File: src/rtl/clock_pkg.sv
`default_nettype none
// ============================================================================
//  Module      : clock_pkg
//  Description : Shared types and seven-segment code constants for the
//                digital-clock datapath.
//                Codes are active-low: bit7 = dp, bits6..0 = g,f,e,d,c,b,a.
//  Revision    : 1.0  initial release
// ============================================================================
package clock_pkg;

   typedef logic [7:0] seg_t;

   // What a seven-segment decoder should show.
   typedef enum logic [1:0] {
      SEL_DIGIT = 2'd0,
      SEL_A     = 2'd1,
      SEL_P     = 2'd2,
      SEL_BLANK = 2'd3
   } seg_sel_t;

   localparam seg_t SEG_0     = 8'hC0;
   localparam seg_t SEG_1     = 8'hF9;
   localparam seg_t SEG_2     = 8'hA4;
   localparam seg_t SEG_3     = 8'hB0;
   localparam seg_t SEG_4     = 8'h99;
   localparam seg_t SEG_5     = 8'h92;
   localparam seg_t SEG_6     = 8'h82;
   localparam seg_t SEG_7     = 8'hF8;
   localparam seg_t SEG_8     = 8'h80;
   localparam seg_t SEG_9     = 8'h90;
   localparam seg_t SEG_A     = 8'h88;
   localparam seg_t SEG_P     = 8'h8C;
   localparam seg_t SEG_BLANK = 8'hFF;

   // Active-low code for a decimal digit; non-decimal values show blank.
   function automatic seg_t digit_code(input logic [3:0] d);
      seg_t c;
      case (d)
         4'd0:    c = SEG_0;
         4'd1:    c = SEG_1;
         4'd2:    c = SEG_2;
         4'd3:    c = SEG_3;
         4'd4:    c = SEG_4;
         4'd5:    c = SEG_5;
         4'd6:    c = SEG_6;
         4'd7:    c = SEG_7;
         4'd8:    c = SEG_8;
         4'd9:    c = SEG_9;
         default: c = SEG_BLANK;
      endcase
      return c;
   endfunction

endpackage
`default_nettype wire

File: src/rtl/seg7_decoder.sv
`default_nettype none
// ============================================================================
//  Module      : seg7_decoder
//  Description : Seven-segment decoder for a decimal digit or the letters
//                A / P / blank.
//  Ports       : digit  in  4  decimal digit (used when sel = SEL_DIGIT)
//                sel    in  2  digit / A / P / blank select
//                seg    out 8  segment code (dp,g,f,e,d,c,b,a)
//  Revision    : 1.0  initial release
// ============================================================================
module seg7_decoder
   import clock_pkg::*;
#(
   parameter bit ACTIVE_LOW = 1'b1
) (
   input  logic [3:0] digit,
   input  seg_sel_t   sel,
   output seg_t       seg
);

   seg_t code;

   always_comb begin
      code = SEG_BLANK;
      case (sel)
         SEL_DIGIT: code = digit_code(digit);
         SEL_A:     code = SEG_A;
         SEL_P:     code = SEG_P;
         SEL_BLANK: code = SEG_BLANK;
         default:   code = SEG_BLANK;
      endcase
   end

   // Codes are native active-low; invert for active-high displays.
   assign seg = ACTIVE_LOW ? code : ~code;

endmodule
`default_nettype wire

File: src/rtl/hour_counter.sv
`default_nettype none
// ============================================================================
//  Module      : hour_counter
//  Description : 12-hour hour counter (1..12) with AM/PM flag, advancing one
//                hour per enabled clock. Outputs are seven-segment codes
//                decoded combinationally from the state registers.
//  Ports       : clk    in  1  system clock (rising edge)
//                rst    in  1  synchronous active-high reset -> 12 AM
//                enb    in  1  advance one hour on this edge
//                h0     out 8  hour ones digit segments
//                h1     out 8  hour tens digit segments
//                am_pm  out 8  "A" / "P" segments
//  Revision    : 1.0  initial release
// ============================================================================
module hour_counter
   import clock_pkg::*;
#(
   parameter bit SEG_ACTIVE_LOW     = 1'b1,
   parameter bit BLANK_LEADING_ZERO = 1'b1
) (
   input  logic       clk,
   input  logic       rst,
   input  logic       enb,
   output logic [7:0] h0,
   output logic [7:0] h1,
   output logic [7:0] am_pm
);

   logic [3:0] hour_ones;
   logic       hour_tens;
   logic       pm;

   always_ff @(posedge clk) begin
      if (rst) begin
         hour_tens <= 1'b1;
         hour_ones <= 4'd2;
         pm        <= 1'b0;
      end else if (enb) begin
         if (hour_tens && hour_ones == 4'd2) begin
            // 12 -> 1
            hour_tens <= 1'b0;
            hour_ones <= 4'd1;
         end else if (hour_tens && hour_ones == 4'd1) begin
            // 11 -> 12 is the only step that flips AM/PM
            hour_ones <= 4'd2;
            pm        <= ~pm;
         end else if (hour_ones >= 4'd9) begin
            // 9 -> 10; the >= also pulls any out-of-range ones value back
            hour_tens <= 1'b1;
            hour_ones <= 4'd0;
         end else begin
            hour_ones <= hour_ones + 4'd1;
         end
      end
   end

   seg_sel_t h1_sel;
   seg_sel_t ap_sel;

   assign h1_sel = (hour_tens || !BLANK_LEADING_ZERO) ? SEL_DIGIT : SEL_BLANK;
   assign ap_sel = pm ? SEL_P : SEL_A;

   seg7_decoder #(.ACTIVE_LOW(SEG_ACTIVE_LOW)) u_dec_h0 (
      .digit (hour_ones),
      .sel   (SEL_DIGIT),
      .seg   (h0)
   );

   seg7_decoder #(.ACTIVE_LOW(SEG_ACTIVE_LOW)) u_dec_h1 (
      .digit ({3'b000, hour_tens}),
      .sel   (h1_sel),
      .seg   (h1)
   );

   seg7_decoder #(.ACTIVE_LOW(SEG_ACTIVE_LOW)) u_dec_ap (
      .digit (4'd0),
      .sel   (ap_sel),
      .seg   (am_pm)
   );

endmodule
`default_nettype wire

File: config.mk
export PLATFORM = ihp-sg13g2
export DESIGN_NAME = hour_counter
export DESIGN_NICKNAME = d
export VERILOG_FILES = /design/src/rtl/clock_pkg.sv /design/src/rtl/seg7_decoder.sv /design/src/rtl/hour_counter.sv
export SDC_FILE = /design/constraint.sdc
export NUM_CORES = 1
export LEC_CHECK = 0
export BUFFER_PORTS_ARGS = -buffer_cell sg13g2_buf_2
export CORE_AREA = 35 35 98 101
export CTS_CLUSTER_DIAMETER = 120
export CTS_CLUSTER_SIZE = 6
export DETAILED_ROUTE_END_ITERATION = 12
export DIE_AREA = 0 0 133 136
export PLACE_DENSITY = 0.67
export SLEW_MARGIN = 25
export SYNTH_ARGS = -nofsm -noshare
export SYNTH_HDL_FRONTEND = slang
export SYNTH_SLANG_ARGS = --single-unit
File: constraint.sdc
create_clock -name clk -period 1.4 [get_ports clk]
set_input_delay 0.28 -clock clk [delete_from_list [all_inputs] [get_ports clk]]
set_output_delay 0.28 -clock clk [all_outputs]
set_load 0.005 [all_outputs]
==> flow_summary.ini <==
[critical_path]
end_kind = flip-flop
start_kind = flip-flop
r2r-end = h0[5]$_DFF_P_
crit_chain = buf_1, nor2b_1, a21o_1, or2_1, nand2_1, a221oi_1
cp_max_fo = 8
arrival_ns = 1.27
ff2ff_path_depth = 6
path_class = flip-flop to flip-flop
r2r_start = hour_ones[2]$_SDFFE_PP0P_
slowest_delay_ns = 0.29
slowest_stage = dfrbpq_1
worst_ep_required_time_ns = 1.44
r2r_slack_ns = 0.17

[power]
swShare_pct = 21.5
combPwrFrac_pct = 19.4
p_clk_share_pct = 13.1
power_leakage_nw = 129
peakVddDrop_mv = 2.09
total_power_w = 0.000901
power_density_nw_per_um2 = 491
p_switching_w = 0.000194
internal_power_w = 0.000707
p_seq_share_pct = 67.5

[cts]
cts_setup_buffers = 0
htreeDepth = 1
worstSkewPairLatency_ns = 0.17
cts_tree = built
path_clk_slew_ns = 0.07
cts_resized = 0
clock-sinks = 14
root_buffer = buf_2
cts_hold_buffers = 0
clk_path_buf_depth = 2
numCtsBuffers = 3

[yosys]
syn_inst = 115
synthMuxAreaShare_pct = 0
syn-cell-area_um2 = 1680
synth_xor_area_share_pct = 1.73
synth_comb_area_leader = simple AND/OR/NAND/NOR gates
post_synth.cell_area_avg_um2 = 14.6
ys_seq_area_share_pct = 40.8
synth_compound_gate_area_share_pct = 15.9
synthDistinctLibCells = 30
synth_warnings = 1
synth_simple_gate_area_share_pct = 23.5
ys_seq_elements = 14

[timing]
whs_ns = 0.344
setup-violations-final = 0
postLayoutSetupSlackWorst_ns = 0.166
min_period_ns = 1.23
grt_setup_unrepaired = false
max_freq_mhz = 810
tightest_slew_ns = 0.187
setup-tns-final_ns = 0
skew_ns = 0.00218
drv_slew = 0
finalCritPeriodShare_pct = 88.1
finalHoldViolations = 0
drv_fanout = 0
timing.slew.headroom_pct = 92.5

[route]
drcViolationCount = 0
final_antenna_net_count = 0
dr_total_vias = 777
routed_wl_um = 3260
vias_per_cell = 5.47
firstDrtPassIters = 4
drt-initial-drc-count = 85
avgRoutedWirePerCell_um = 22.9

[placement]
place_area_um2 = 1810
hpwlAfterDp_um = 2760
globalplace.congestion = 0.506
dp_slack_ns = 0.195
numPortBuffers = 16

[min_path]
worstHoldEndpoint = pm$_SDFFE_PP0P_
hold_depth = 2
hp-class = flip-flop to flip-flop
holdCritStartpoint = pm$_SDFFE_PP0P_

[global_routing]
grt_pass1_vias = 764
grt_use_total_pct = 2.50
gr-total-overflow = 0
grt_pass1_wl_um = 4950
antenna_found_initial = 0
grt_max_degree = 9

[die]
ioPinCount = 27
core_area_um2 = 3800
tapCellCount = 0
die_x_um = 133
dieArea_um2 = 18100
die_y_um = 136
initial_core_util_pct = 44.2
rows = 16

[layout]
antenna_cells = 0
nets = 147
stdcell_area_um2 = 1830
drive_gt1_share_pct = 18.3
area.growth.synth_to_final_pct = 9.18

[flow_run]
cap_violations = 0

[run_status]
outcome = complete, no violations
## per-layer routing
metal / wire, um / track usage (%) / share of wire, % / vias to the layer above
Metal3: 1610 / 4.48 / 49 / 29
Metal1: - / - / - / 414
Metal5: 0 / 0 / 0 / -
Metal4: 129 / 0 / 4.0 / 0
Metal2: 1520 / 5.63 / 47 / 334
## cells in the final DEF (no fill, tap or decap), types with 2 or more instances in the layout
master and n:
tielo 5, nor2b_1 6, a21oi_1 8, nand3b_1 3
nor3_1 2, tiehi 19, nor2_1 8, nand2b_1 2
dfrbpq_1 14, nand4_1 2, nand2_1 6, buf_1 8
buf_2 19, or2_1 4, nand3_1 3, inv_2 2
inv_1 5, a221oi_1 6, nor2_2 2, a21o_1 2
o21ai_1 9
## metrics by stage
step	std cells	util (%)
floorplan	137	-
global placement	139	47.5
detailed placement	139	47.5
CTS	142	48.2
global route	142	48.2
finish	142	48.2
## layout make-up
cell class,count,area (um^2)
inverters,8,52.6
fillers,232,1970
tie cells,24,174
multi-input cells,69,691
clock buffers,3,27.2
repair buffers,24,203
flip-flops and latches,14,686
## logic make-up after synthesis
| logic type | after synthesis |
|---|---|
| compound gates | 25 |
| xor+xnor | 2 |
| buf+inv | 30 |
| flops | 14 |
| other cells | 2 |
| simple gates | 42 |
## power groups by stage
stage,clock network [W],logic (W),registers (W)
2_1_floorplan,0,0.000135,0.000614
3_3_place_gp,0,0.000175,0.000620
3_5_place_dp,0,0.000177,0.000620
4_1_cts,0.000125,0.000177,0.000608
5_1_grt,0.000135,0.000200,0.000609
6_report,0.000118,0.000175,0.000608
## cell usage after synthesis (all sizes together)
library cell | count | area (um^2)
nand2 | 7 | 54.4
a21o | 2 | 25.4
nand4 | 2 | 21.8
a221oi | 6 | 87.1
dfrbpq | 14 | 686
nor2 | 10 | 79.8
nor2b | 6 | 54.4
tiehi | 1 | 7.26
buf | 22 | 236
or2 | 4 | 36.3
o21ai | 9 | 81.6
tielo | 1 | 7.26
nand2b | 2 | 18.1
inv | 8 | 52.6
nand3 | 3 | 27.2
and4 | 1 | 14.5
nor3 | 2 | 18.1
xor2 | 1 | 14.5
nor4 | 2 | 32.7
nand3b | 3 | 38.1
a21oi | 8 | 72.6
xnor2 | 1 | 14.5
## flip-flops by register name, indices dropped and copies added, names as in the netlist, named ones only
name,flops
pm,1
h0,7
hour_tens,1
hour_ones,4
## worst max-delay path, delay by kind of cell, from the launching register on
family                 cells  cell delay, ns
and+or+nand+nor            3            0.42
DFF                        1            0.29
AOI/OAI and AO/OA          2            0.26
buffers and inverters      1            0.14
## worst max path at each step
stage | from | end | slack, ns | cells past startpoint
2_1_floorplan | enb | h0[6]$_DFF_P_ | 0.32 | 5
3_3_place_gp | enb | h0[5]$_DFF_P_ | 0.18 | 6
3_5_place_dp | hour_ones[2]$_SDFFE_PP0P_ | h0[5]$_DFF_P_ | 0.20 | 6
4_1_cts | hour_ones[2]$_SDFFE_PP0P_ | h0[5]$_DFF_P_ | 0.16 | 6
5_1_grt | hour_ones[2]$_SDFFE_PP0P_ | h0[6]$_DFF_P_ | 0.07 | 6
6_report | hour_ones[2]$_SDFFE_PP0P_ | h0[5]$_DFF_P_ | 0.17 | 6
Power figures use the tool's default switching activity.
